[src/rtl/pulse_train_gen_if.sv]
// Command channel for pulse_train_gen: valid/ready handshake plus the high/low/count fields.
interface pulse_train_gen_if #(
  parameter int unsigned CNT_W = 8,
  parameter int unsigned REP_W = 8
);
  logic             cmd_valid_i;
  logic             cmd_ready_o;
  logic [CNT_W-1:0] high_len_i;
  logic [CNT_W-1:0] low_len_i;
  logic [REP_W-1:0] count_i;

  modport master (
    output cmd_valid_i,
    output high_len_i,
    output low_len_i,
    output count_i,
    input  cmd_ready_o
  );

  modport slave (
    input  cmd_valid_i,
    input  high_len_i,
    input  low_len_i,
    input  count_i,
    output cmd_ready_o
  );
endinterface

[src/rtl/pulse_train_gen.sv]
// Command-driven pulse train generator: emits count_i high pulses of the requested high/low lengths on wave_o.
// Optional macro PULSE_TRAIN_EDGE_FLAGS_EN adds registered rise_o/fall_o edge flags aligned with wave_o.
module pulse_train_gen #(
  parameter int unsigned CNT_W = 8,
  parameter int unsigned REP_W = 8
) (
  input  logic                clk,
  input  logic                reset,
  pulse_train_gen_if.slave    cmd,
  input  logic                abort_i,
  output logic                wave_o,
  output logic                busy_o,
  output logic                done_o
`ifdef PULSE_TRAIN_EDGE_FLAGS_EN
  ,
  output logic                rise_o,
  output logic                fall_o
`endif
);

  typedef enum logic [1:0] {
    IDLE = 2'd0,
    HIGH = 2'd1,
    LOW  = 2'd2
  } state_t;

  state_t           state;
  logic [CNT_W-1:0] phase_cnt;
  logic [REP_W-1:0] pulse_cnt;
  logic [CNT_W-1:0] high_len_q;
  logic [CNT_W-1:0] low_len_q;
  logic             accept;

  // A zero length behaves as one cycle, so the counter reload is max(len,1)-1.
  function automatic logic [CNT_W-1:0] phase_load(input logic [CNT_W-1:0] len);
    return (len == '0) ? '0 : len - CNT_W'(1);
  endfunction

  assign cmd.cmd_ready_o = (state == IDLE);
  assign accept          = cmd.cmd_valid_i && (state == IDLE);

  always_ff @(posedge clk or posedge reset) begin
    if (reset) begin
      state      <= IDLE;
      phase_cnt  <= '0;
      pulse_cnt  <= '0;
      high_len_q <= '0;
      low_len_q  <= '0;
      wave_o     <= 1'b0;
      busy_o     <= 1'b0;
      done_o     <= 1'b0;
`ifdef PULSE_TRAIN_EDGE_FLAGS_EN
      rise_o     <= 1'b0;
      fall_o     <= 1'b0;
`endif
    end else begin
      done_o <= 1'b0;
`ifdef PULSE_TRAIN_EDGE_FLAGS_EN
      rise_o <= 1'b0;
      fall_o <= 1'b0;
`endif
      unique case (state)
        IDLE: begin
          // Abort is meaningless here; a coincident command is still taken.
          if (accept) begin
            if (cmd.count_i != '0) begin
              state      <= HIGH;
              wave_o     <= 1'b1;
              busy_o     <= 1'b1;
              high_len_q <= cmd.high_len_i;
              low_len_q  <= cmd.low_len_i;
              phase_cnt  <= phase_load(cmd.high_len_i);
              pulse_cnt  <= cmd.count_i;
`ifdef PULSE_TRAIN_EDGE_FLAGS_EN
              rise_o     <= 1'b1;
`endif
            end else begin
              done_o <= 1'b1;
            end
          end
        end

        HIGH: begin
          if (abort_i) begin
            state  <= IDLE;
            wave_o <= 1'b0;
            busy_o <= 1'b0;
            done_o <= 1'b1;
`ifdef PULSE_TRAIN_EDGE_FLAGS_EN
            fall_o <= 1'b1;
`endif
          end else if (phase_cnt == '0) begin
            state     <= LOW;
            wave_o    <= 1'b0;
            phase_cnt <= phase_load(low_len_q);
`ifdef PULSE_TRAIN_EDGE_FLAGS_EN
            fall_o    <= 1'b1;
`endif
          end else begin
            phase_cnt <= phase_cnt - CNT_W'(1);
          end
        end

        LOW: begin
          if (abort_i) begin
            state  <= IDLE;
            wave_o <= 1'b0;
            busy_o <= 1'b0;
            done_o <= 1'b1;
          end else if (phase_cnt == '0) begin
            pulse_cnt <= pulse_cnt - REP_W'(1);
            // Last pulse finishes only after its full low phase.
            if (pulse_cnt != REP_W'(1)) begin
              state     <= HIGH;
              wave_o    <= 1'b1;
              phase_cnt <= phase_load(high_len_q);
`ifdef PULSE_TRAIN_EDGE_FLAGS_EN
              rise_o    <= 1'b1;
`endif
            end else begin
              state  <= IDLE;
              busy_o <= 1'b0;
              done_o <= 1'b1;
            end
          end else begin
            phase_cnt <= phase_cnt - CNT_W'(1);
          end
        end

        default: begin
          state  <= IDLE;
          wave_o <= 1'b0;
          busy_o <= 1'b0;
        end
      endcase
    end
  end

endmodule

[src/flat_wrapper.sv]
// flat-port wrapper written by rule: the top's interface ports become plain ports
module pulse_train_gen_flat 
#(
  parameter int unsigned CNT_W = 8,
  parameter int unsigned REP_W = 8
)
  (clk, reset, abort_i, wave_o, busy_o, done_o, cmd_cmd_valid_i, cmd_high_len_i, cmd_low_len_i, cmd_count_i, cmd_cmd_ready_o);
  pulse_train_gen_if #(.CNT_W(CNT_W), .REP_W(REP_W)) cmd_i ();
  input  logic clk;
  input  logic reset;
  input  logic abort_i;
  output logic wave_o;
  output logic busy_o;
  output logic done_o;
  input wire logic [$bits(cmd_i.cmd_valid_i)-1:0] cmd_cmd_valid_i;
  input wire logic [$bits(cmd_i.high_len_i)-1:0] cmd_high_len_i;
  input wire logic [$bits(cmd_i.low_len_i)-1:0] cmd_low_len_i;
  input wire logic [$bits(cmd_i.count_i)-1:0] cmd_count_i;
  output wire logic [$bits(cmd_i.cmd_ready_o)-1:0] cmd_cmd_ready_o;
  assign cmd_i.cmd_valid_i = cmd_cmd_valid_i;
  assign cmd_i.high_len_i = cmd_high_len_i;
  assign cmd_i.low_len_i = cmd_low_len_i;
  assign cmd_i.count_i = cmd_count_i;
  assign cmd_cmd_ready_o = cmd_i.cmd_ready_o;
  pulse_train_gen #(.CNT_W(CNT_W), .REP_W(REP_W)) u_core (.clk(clk), .reset(reset), .cmd(cmd_i), .abort_i(abort_i), .wave_o(wave_o), .busy_o(busy_o), .done_o(done_o));
endmodule
[config.mk]
export PLATFORM = ihp-sg13g2
export DESIGN_NAME = pulse_train_gen_flat
export DESIGN_NICKNAME = d
export VERILOG_FILES = /design/src/rtl/pulse_train_gen_if.sv /design/src/rtl/pulse_train_gen.sv /design/src/flat_wrapper.sv
export SDC_FILE = /design/constraint.sdc
export NUM_CORES = 1
export LEC_CHECK = 0
export ABC_AREA = 1
export CORE_ASPECT_RATIO = 2
export CORE_MARGIN = 20
export CORE_UTILIZATION = 40
export DETAILED_ROUTE_END_ITERATION = 7
export DONT_BUFFER_PORTS = 1
export PLACE_DENSITY_LB_ADDON = 0.25
export SYNTH_ARGS = -nofsm -noshare
export SYNTH_HDL_FRONTEND = slang
export SYNTH_SLANG_ARGS = --single-unit
[constraint.sdc]
create_clock -name clk -period 2.1 [get_ports clk]
set_clock_uncertainty 0.15 [all_clocks]
set_input_delay 0.525 -clock clk [delete_from_list [all_inputs] [get_ports clk]]
set_output_delay 0.525 -clock clk [all_outputs]
set_load 0.03 [all_outputs]
==> summary.md, run 1 <==
| Metric | Value |
|---|---|
| Critical Path RT | `2.00 ns` |
| Critical path, cell by cell | `nor2_2 -> nand4_1 -> nor4_2 -> buf_1 -> buf_1 -> nand3_1 -> nand2_1 -> nand2_1 -> nand2_1 -> nor2b_1 -> nor2b_1` |
| Drt wl/cell | `23.0 um` |
| Max stage delay on crit path | `0.28 ns` |
| Fillers | `724` |
| Arrival time at the worst endpoint | `1.69 ns` |
| Via count | `2213` |
| Worst Setup Start Kind | `flip-flop` |
| CTS Sinks | `37` |
| Starting density of the core | `0.418` |
| Min Tclk post-route | `1.79 ns` |
| Total GRT Usage | `0.0603` |
| Final Hold Viols | `0` |
| Core Region | `10700 sq um` |
| Syn_nets | `382` |
| # Taps | `0` |
| Syn_area_per_cell | `12.6 sq um` |
| Total CTS buffers | `9` |
| Worst path slowest cell | `nand4_1` |
| Power Total | `3.37 mW` |
| CP Capture Type | `flip-flop` |
| Slew HR | `0.845` |
| CTS resizes | `0` |
| Initial DRC Count | `97` |
| H-tree depth | `3` |
| Die area | `21700 sq um` |
| Die height | `189 um` |
| Hold Startpoint | `u_core.pulse_cnt[3]$_DFFE_PP0P_` |
| Post-route DRC | `0` |
| Layout Nets | `409` |
| Site Rows | `38` |
| Synthesized cell area | `4470 sq um` |
| Initial antenna violation count | `0` |
| Library cells used by synthesis | `24` |
| Commonest cells after routing, fill and taps aside | `83 x nand2_1, 50 x inv_1, 44 x nor2_1` |
| WP buf/inv | `2` |
| P&R area growth vs syn | `7.60%` |
| Post-DP HPWL | `7260 um` |
| Antenna Nets Post-Route | `0` |
| Clock Pin Slew Worst Setup and Hold Paths | `0.03 ns` |
| Cell area power density | `701 nW/um^2` |
| CTS tree | `built` |
| Setup violators final | `0` |
| Largest net degree at the start of global routing | `9` |
| Leakage | `374 nW` |
| First-pass GRT wire length | `13900 um` |
| Register area share after synthesis | `0.406` |
| Maxcap violations | `0` |
| Top Family by Delay on Critical Path | `simple AND/OR/NAND/NOR gates` |
| Max-fanout violation count | `0` |
| Tightest Hold Check Type | `flip-flop to flip-flop` |
| Period utilisation layout | `0.852` |
| Fraction of layout cells with a size suffix above 1 | `0.0445` |
| Ports | `32` |
| Root buffer cell | `buf_8` |
| Die W | `115 um` |
| I/O Buffers | `0` |
| Worst Setup SP | `u_core.phase_cnt[0]$_DFFE_PP0P_` |
| Outcome | `finished, final reports clean` |
| Clock Latency Late Sink | `0.17 ns` |
| Setup tns final | `0 ns` |
| Most frequent CP cell | `nand2_1` |
| Vias in the first global route | `2221` |
| DR pass1 iterations | `4` |
| Commonest non-fill, non-tap cell in the layout | `nand2_1` |
| Reg2Reg Launch Point | `u_core.phase_cnt[0]$_DFFE_PP0P_` |
| WL final | `8780 um` |
| Worst vdd ir | `12.0 mV` |
| Avg Vias per Cell | `5.79` |
| Seq cells post-synth | `37` |
| Worst slew pin tran | `0.389 ns` |
| Crit-path max FO | `8` |
| Fmax | `0.559 GHz` |
| Post-CTS Hold Fix Bufs | `0` |
| N_diodes | `0` |
| Clock Tree Buf Depth | `2` |
| Total global routing overflow | `0` |
| Setup bufs post-CTS | `0` |
| GP Congestion | `0.483` |
| Setup CP Type | `flip-flop to flip-flop` |
| Syn Inst Count | `354` |
| RSZ-0062 raised after global routing | `false` |
| Slew Limit Fails | `0` |
| Syn. warnings | `1` |
registers in the layout (all words and copies together) (netlist names):
name / cells
u_core.low_len_q: 8
u_core.phase_cnt: 8
u_core.high_len_q: 8
u_core.done_o: 1
u_core.busy_o: 1
u_core.wave_o: 1
u_core.state: 2
u_core.pulse_cnt: 8
path summary, 6_finish.rpt:
check,end,slack [ns],cells after the start
setup / recovery,u_core.phase_cnt[1]$_DFFE_PP0P_,0.31,11
max in group asynchronous,u_core.high_len_q[1]$_DFFE_PP0P_,0.90,3
hold reg to reg,u_core.pulse_cnt[3]$_DFFE_PP0P_,0.15,2
setup reg to reg,u_core.phase_cnt[1]$_DFFE_PP0P_,0.31,11
min in group asynchronous,u_core.pulse_cnt[3]$_DFFE_PP0P_,0.51,1
hold / removal,u_core.pulse_cnt[3]$_DFFE_PP0P_,0.15,2
synth_stat cells (all sizes together):
cell type / number / area (sq um)
buf: 8 / 81.6
mux2: 6 / 109
nand3: 24 / 218
a21o: 2 / 25.4
a22oi: 2 / 21.7
nand2b: 10 / 90.7
nand3b: 1 / 12.7
inv: 47 / 256
nor2: 47 / 352
o21ai: 30 / 272
nor4: 1 / 21.8
nand2: 84 / 613
nor3: 8 / 72.6
dfrbpq: 37 / 1810
nor2b: 12 / 109
xnor2: 11 / 160
nand4: 5 / 54.4
a21oi: 18 / 169
xor2: 1 / 14.5
worst register-to-register path, delay by kind of cell, from the launching register on:
family | cells | stage delay [ns]
flip-flops | 1 | 0.22
AND/OR/NAND/NOR | 9 | 0.95
buffers and inverters | 2 | 0.34
cell type report:
class	count	area, sq um	area share
inverter	47	256	0.0532
sequential	37	1810	0.377
multi-input combinational	262	2320	0.482
timing repair buffer	24	192	0.0400
clock inverter	3	16.3	0.00340
clock buffer	9	212	0.0442
routing by layer:
| metal | wire [um] | global-route usage |
|---|---|---|
| Metal5 | 0 | 0 |
| Metal2 | 5300 | 0.177 |
| Metal4 | 498 | 0 |
| Metal3 | 2980 | 0.0742 |
cell families (layout without fill, tap and decap cells):
| family | Yosys count | after routing | share of synthesized area |
|---|---|---|---|
| AO/OA/AOI/OAI | 52 | 52 | 0.109 |
| XOR/XNOR | 12 | 12 | 0.0390 |
| buffers and inverters | 55 | 83 | 0.0756 |
| flip-flops | 37 | 37 | 0.406 |
| multiplexers | 6 | 6 | 0.0244 |
| AND/OR/NAND/NOR | 192 | 192 | 0.346 |
report_power, final:
part | switching [mW] | internal, mW
sequential | 0.184 | 1.45
combinational | 0.724 | 0.498
clock | 0.193 | 0.318
total | 1.10 | 2.26
stage by stage:
stage	util	hold WS (ns)	worst slack [ns]	cell area, sq um	instances
global placement	0.428	0.130	0.300	4580	370
finish	0.450	0.147	0.310	4800	382
CTS	0.450	0.148	0.318	4800	382
detailed placement	0.428	0.140	0.255	4580	370
global route	0.450	0.177	0.143	4800	382
floorplan	-	0.116	0.402	4470	354
Note: power is estimated with default switching activity, not from simulation.
==> run 2, diff against run 1 <==
- clock period: 2.1 -> 2 ns (I/O delays scaled with it)
==> summary.md, run 2 (synthesis gave the netlist of run 1 again) <==
| Metric | Value |
|---|---|
| Area of the multi-input gates | `2320 sq um (unchanged)` |
| Site Rows | `38 (unchanged)` |
| Metal4 wire length | `500 um (+0.40%)` |
| Leakage | `379 nW (+1.4%)` |
| H-tree depth | `3 (unchanged)` |
| Drt wl/cell | `22.9 um (-0.50%)` |
| Worst Setup Start Kind | `flip-flop` |
| Wl on Metal2 | `5190 um (-2.1%)` |
| Setup CP Type | `flip-flop to flip-flop` |
| Fmax | `0.561 GHz (+0.44%)` |
| Worst slew pin tran | `0.290 ns (-0.0989 ns)` |
| Initial DRC Count | `110 (+13%)` |
| Initial antenna violation count | `0 (unchanged)` |
| Die W | `115 um (unchanged)` |
| Arrival time at the worst endpoint | `1.69 ns (about the same)` |
| Largest net degree at the start of global routing | `9 (unchanged)` |
| GP Congestion | `0.487 (+0.81%)` |
| Critical Path RT | `1.91 ns (-0.09 ns)` |
| Root buffer cell | `buf_8` |
| Setup violators final | `0 (unchanged)` |
| Antenna Nets Post-Route | `0 (unchanged)` |
| Setup bufs post-CTS | `0 (unchanged)` |
| Sw Share | `0.329 (+0.00185)` |
| First-pass GRT wire length | `14000 um (+0.73%)` |
| CP Capture Type | `flip-flop` |
| Reg power frac | `0.486 (about the same)` |
| Register area | `1810 sq um (unchanged)` |
| Clock Tree Buf Depth | `2 (unchanged)` |
| P&R area growth vs syn | `7.35%` |
| Top sig layer | `Metal4` |
| CTS tree | `built` |
| Metal3 WL post-DR | `3050 um (+2.2%)` |
| Slew Limit Fails | `0 (unchanged)` |
| Power Total | `3.53 mW (+4.8%)` |
| Post-CTS Hold Fix Bufs | `0 (unchanged)` |
| Total CTS buffers | `9 (unchanged)` |
| Min Tclk post-route | `1.78 ns (-0.00780 ns)` |
| Post-DP HPWL | `7040 um (-3.1%)` |
| Tightest Hold Check Type | `flip-flop to flip-flop` |
| Switching power | `1.16 mW (+5.4%)` |
| # Taps | `0 (unchanged)` |
| Worst vdd ir | `4.00 mV (-67%)` |
| I/O Buffers | `0 (unchanged)` |
| Commonest non-fill, non-tap cell in the layout | `nand2_1` |
| Gate power share | `0.360 (-0.003)` |
| N_diodes | `0 (unchanged)` |
| Setup tns final | `0 ns (unchanged)` |
| Crit-path max FO | `6 (-2)` |
| Slew HR | `0.884 (+0.0394)` |
| Die height | `189 um (unchanged)` |
| Vias in the first global route | `2215 (-0.27%)` |
| Ports | `32 (unchanged)` |
| Die area | `21700 sq um (unchanged)` |
| Cell area power density | `736 nW/um^2 (+5.0%)` |
| CTS Sinks | `37 (unchanged)` |
| Max-fanout violation count | `0 (unchanged)` |
| Final Hold Viols | `0 (unchanged)` |
| DR pass1 iterations | `4 (unchanged)` |
| Layout Nets | `409 (unchanged)` |
| Outcome | `finished, final reports clean` |
| Fraction of layout cells with a size suffix above 1 | `0.0497 (+0.00524)` |
| Clock Pin Slew Worst Setup and Hold Paths | `0.03 ns (about the same)` |
| Maxcap violations | `0 (unchanged)` |
| Core Region | `10700 sq um (unchanged)` |
| Fin area | `4790 sq um (-0.23%)` |
| Total GRT Usage | `0.0612 (+0.000860)` |
| Total global routing overflow | `0 (unchanged)` |
| Commonest cells after routing, fill and taps aside | `83 x nand2_1, 50 x inv_1, 44 x nor2_1` |
| Internal | `2.37 mW (+4.5%)` |
| Placed cell areas | `4570 sq um (-0.24%)` |
| Starting density of the core | `0.418 (unchanged)` |
| RSZ-0062 raised after global routing | `false` |
| Fillers | `695 (-4.0%)` |
| Clock Latency Late Sink | `0.17 ns (about the same)` |
| Via count | `2256 (+1.9%)` |
| Avg Vias per Cell | `5.91 (+1.9%)` |
| Clock share of power | `0.154 (+0.002)` |
| WL final | `8730 um (-0.50%)` |
| Period utilisation layout | `0.891 (+0.0387)` |
| Post-route DRC | `0 (unchanged)` |
| CTS resizes | `0 (unchanged)` |
==> run 2: cell count changes in the layout (fill, tap and decap cells not counted) <==
cell | before | now
buf_1 | 22 | 20
buf_2 | 1 | 4
buf_8 | 10 | 9
==> run 2: per-layer routing <==
metal	vias to the layer above	global-route usage
Metal1	1213	-
Metal2	993	0.176
Metal3	50	0.0778
Metal4	0	0
Metal5	-	0
==> run 2: area by class of cell <==
cell class	count	share of cell area
repair buffers	24	0.0379
clock inverters	3	0.00341
inverters	47	0.0534
clock buffers	9	0.0443
multi-input cells	262	0.483
flip-flops and latches	37	0.378
==> run 2: path summary, 6_finish.rpt <==
check	slack, ns	cells after the start	to	start
min in group asynchronous	0.43	1	u_core.done_o$_DFF_PP0_	reset
worst max register to register	0.22	12	u_core.phase_cnt[4]$_DFFE_PP0P_	u_core.phase_cnt[0]$_DFFE_PP0P_
worst min-delay path	0.14	2	u_core.pulse_cnt[3]$_DFFE_PP0P_	u_core.pulse_cnt[3]$_DFFE_PP0P_
worst min register to register	0.14	2	u_core.pulse_cnt[3]$_DFFE_PP0P_	u_core.pulse_cnt[3]$_DFFE_PP0P_
max in group asynchronous	0.85	3	u_core.phase_cnt[0]$_DFFE_PP0P_	reset
worst max-delay path	0.22	12	u_core.phase_cnt[4]$_DFFE_PP0P_	u_core.phase_cnt[0]$_DFFE_PP0P_
==> run 2: power groups by stage <==
| stage | Sequential [mW] | Combinational (mW) | Clock (mW) |
|---|---|---|---|
| global placement | 1.72 | 1.26 | 0 |
| CTS | 1.72 | 1.27 | 0.559 |
| finish | 1.71 | 1.27 | 0.543 |
| detailed placement | 1.73 | 1.26 | 0 |
| global route | 1.75 | 1.46 | 0.592 |
| floorplan | 1.67 | 1.01 | 0 |
==> run 2: metrics by stage <==
stage / cells / hold slack (ns) / utilization / worst slack [ns]
after detailed placement: 370 / 0.136 / 0.427 / 0.162
after CTS: 382 / 0.144 / 0.449 / 0.233
after floorplan: 354 / 0.116 / - / 0.327
after global routing: 382 / 0.174 / 0.449 / 0.0349
after global placement: 370 / 0.129 / 0.427 / 0.187
final: 382 / 0.139 / 0.449 / 0.218
==> run 2: critical path, stage by stage (launching register included) <==
cell      delay, ns
dfrbpq_1       0.22
nor2_2         0.11
nand4_1        0.27
nor2_2         0.14
nand3_1        0.13
buf_1          0.12
buf_1          0.16
o21ai_1        0.09
nand2_1        0.08
nand2_1        0.04
nand2_1        0.05
nor2b_1        0.07
nor2b_1        0.04
==> run 3, diff against run 2 <==
- ABC_AREA: 1 -> not set
==> summary.md, run 3 <==
| Metric | Value |
|---|---|
| Outcome | `finished, final reports clean` |
| Power Total | `2.39 mW (-32%)` |
| Cell area power density | `499 nW/um^2 (-32%)` |
| Syn Inst Count | `302 (-15%)` |
| Fin area | `4790 sq um (about the same)` |
| Setup violators final | `0 (unchanged)` |
| Internal | `1.78 mW (-25%)` |
| Total CTS buffers | `9 (unchanged)` |
| Clock Tree Buf Depth | `2 (unchanged)` |
| Hold Startpoint | `u_core.pulse_cnt[7]$_DFFE_PP0P_` |
| WP buf/inv | `1 (-1)` |
| Antenna Nets Post-Route | `0 (unchanged)` |
| Clock Latency Late Sink | `0.18 ns (about the same)` |
| Commonest cells after routing, fill and taps aside | `37 x o21ai_1, 37 x dfrbpq_1, 22 x nor2_1` |
| Post-CTS Hold Fix Bufs | `0 (unchanged)` |
| N_diodes | `0 (unchanged)` |
| Period utilisation layout | `0.819 (-0.0720)` |
| Ports | `32 (unchanged)` |
| Setup bufs post-CTS | `0 (unchanged)` |
| Slew Limit Fails | `0 (unchanged)` |
| Dpl ws | `0.293 ns (+0.130 ns)` |
| Reg2Reg Depth | `7 (-5)` |
| I/O Buffers | `0 (unchanged)` |
| Site Rows | `39 (+2.6%)` |
| WHS Endpoint | `u_core.pulse_cnt[7]$_DFFE_PP0P_` |
| Worst vdd ir | `2.94 mV (-27%)` |
| Syn_area_per_cell | `15.0 sq um (+19%)` |
| Initial DRC Count | `132 (+20%)` |
| Area of the multi-input gates | `2500 sq um (+7.8%)` |
| First-pass GRT wire length | `14700 um (+5.0%)` |
| GP Congestion | `0.500 (+2.6%)` |
| Starting density of the core | `0.409 (-0.00856)` |
| Worst path slowest cell | `dfrbpq_1` |
| P&R area growth vs syn | `6.02%` |
| DR pass1 iterations | `4 (unchanged)` |
| Hold path depth | `2 (unchanged)` |
| CTS Sinks | `37 (unchanged)` |
| Top Family by Delay on Critical Path | `simple AND/OR/NAND/NOR gates` |
| Seq cells post-synth | `37 (unchanged)` |
| Min Tclk post-route | `1.64 ns (-0.144 ns)` |
| Drt wl/cell | `29.5 um (+29%)` |
| Critical path, cell by cell | `nor4_2 -> and2_1 -> nand3_1 -> a21oi_2 -> buf_1 -> a21oi_1 -> a21o_1` |
| CTS tree | `built` |
| Die W | `115 um (+0.38%)` |
| Core Region | `11000 sq um (+3.3%)` |
| Max-fanout violation count | `0 (unchanged)` |
| Largest net degree at the start of global routing | `9 (unchanged)` |
| Synthesized cell area | `4520 sq um (+1.2%)` |
| Switching power | `604 uW (-48%)` |
| Syn_nets | `330 (-14%)` |
| Setup CP Type | `flip-flop to flip-flop` |
| Via count | `2372 (+5.1%)` |
| Reg-to-reg slack, setup | `0.36 ns (+0.14 ns)` |
| Max stage delay on crit path | `0.23 ns (-0.04 ns)` |
| WL final | `9570 um (+9.5%)` |
| Syn. warnings | `1 (unchanged)` |
| Sw Share | `0.253 (-0.0761)` |
| Tightest Hold Check Type | `flip-flop to flip-flop` |
| Post-route DRC | `0 (unchanged)` |
| Fillers | `712 (+2.4%)` |
| Final Hold Viols | `0 (unchanged)` |
| Synth top area cells | `dfrbpq_1 40%, mux2_1 8.0%, o21ai_1 7.4%` |
| Register area share after synthesis | `0.401 (-0.00469)` |
| Crit-path max FO | `8 (+2)` |
| RSZ-0062 raised after global routing | `false` |
| PnR worst setup slack | `0.362 ns (+0.144 ns)` |
| Clock Pin Slew Worst Setup and Hold Paths | `0.03 ns (about the same)` |
| Slew HR | `0.884 (about the same)` |
| Die area | `21900 sq um (+0.85%)` |
| Synth area leader | `dfrbpq_1` |
| Avg Vias per Cell | `7.32 (+24%)` |
| Gate power share | `0.186 (-0.174)` |
| Fmax | `0.611 GHz (+8.8%)` |
| Critical Path RT | `1.92 ns (about the same)` |
| Layout Nets | `351 (-14%)` |
| Total global routing overflow | `0 (unchanged)` |
| Setup tns final | `0 ns (unchanged)` |
| Critical register-to-register path endpoint | `u_core.pulse_cnt[1]$_DFFE_PP0P_` |
| CP Capture Type | `flip-flop` |
| CTS resizes | `0 (unchanged)` |
| Crit. path cell count | `7 (-5)` |
| Library cells used by synthesis | `31 (+29%)` |
| Root buffer cell | `buf_8` |
| Arrival time at the worst endpoint | `1.55 ns (-0.14 ns)` |
| H-tree depth | `3 (unchanged)` |
| Reg2Reg Launch Point | `u_core.phase_cnt[4]$_DFFE_PP0P_` |
| Worst Setup Start Kind | `flip-flop` |
| Fraction of layout cells with a size suffix above 1 | `0.0648 (+0.0151)` |
| Synth cell count leaders | `37 x dfrbpq_1, 37 x o21ai_1, 22 x nor2_1` |
| Placed cell areas | `4560 sq um (about the same)` |
| Total GRT Usage | `0.0639 (+0.00269)` |
| Initial antenna violation count | `0 (unchanged)` |
| Reg power frac | `0.584 (+0.098)` |
| Top cell type's share of synthesized area | `0.401 (-0.00469)` |
| Post-DP HPWL | `7760 um (+10%)` |
| Register area | `1810 sq um (unchanged)` |
| Worst slew pin tran | `0.291 ns (+0.000731 ns)` |
| Main synth FF type | `dfrbpq_1` |
| Clock share of power | `0.230 (+0.076)` |
| Die height | `190 um (+0.46%)` |
| Leakage | `405 nW (+7.0%)` |
| # Taps | `0 (unchanged)` |
| Vias in the first global route | `2129 (-3.9%)` |
| Maxcap violations | `0 (unchanged)` |
==> run 3: worst register-to-register path, stage delays in order, from the launching register on <==
cell,delay (ns)
dfrbpq_1,0.23
nor4_2,0.22
and2_1,0.22
nand3_1,0.13
a21oi_2,0.18
buf_1,0.19
a21oi_1,0.09
a21o_1,0.11
==> run 3: final cells by class <==
type / count / share of cell area
Clock inverter: 3 / 0.00341
Inverter: 18 / 0.0205
Clock buffer: 9 / 0.0443
Timing Repair Buffer: 20 / 0.0322
Sequential cell: 37 / 0.378
Multi-Input combinational cell: 237 / 0.521
==> run 3: per-stage QoR <==
step / util / hold slack [ns] / cells
final: 0.434 / 0.155 / 324
after global routing: 0.434 / 0.173 / 324
after CTS: 0.434 / 0.153 / 324
after detailed placement: 0.413 / 0.144 / 312
after global placement: 0.413 / 0.137 / 312
after floorplan: - / 0.124 / 302
==> run 3: how the worst max path moves through the flow <==
stage | slack, ns | startpoint | end
global placement | 0.33 | cmd_count_i[2] | u_core.pulse_cnt[1]$_DFFE_PP0P_
floorplan | 0.47 | cmd_count_i[2] | u_core.pulse_cnt[0]$_DFFE_PP0P_
detailed placement | 0.29 | cmd_count_i[2] | u_core.phase_cnt[4]$_DFFE_PP0P_
global route | 0.25 | u_core.phase_cnt[4]$_DFFE_PP0P_ | u_core.pulse_cnt[1]$_DFFE_PP0P_
finish | 0.36 | u_core.phase_cnt[4]$_DFFE_PP0P_ | u_core.pulse_cnt[1]$_DFFE_PP0P_
CTS | 0.35 | u_core.phase_cnt[7]$_DFFE_PP0P_ | u_core.pulse_cnt[1]$_DFFE_PP0P_
==> run 3: cells by family after synthesis <==
family	Yosys count	synth area share
compound gates	82	0.179
xor+xnor	10	0.0321
buf+inv	28	0.0462
flops	37	0.401
mux	20	0.0803
simple gates	125	0.261
==> run 3: routing by layer <==
metal	wire [um]	global-route usage
Metal5	0	0
Metal4	814	0.000424
Metal3	3340	0.0766
Metal2	5410	0.189
==> run 3: power by group through the flow <==
stage | clock (mW) | combinational [mW] | sequential (mW)
3_5_place_dp | 0 | 0.441 | 1.41
3_3_place_gp | 0 | 0.436 | 1.40
4_1_cts | 0.558 | 0.444 | 1.40
6_report | 0.549 | 0.444 | 1.40
2_1_floorplan | 0 | 0.371 | 1.36
5_1_grt | 0.589 | 0.493 | 1.42
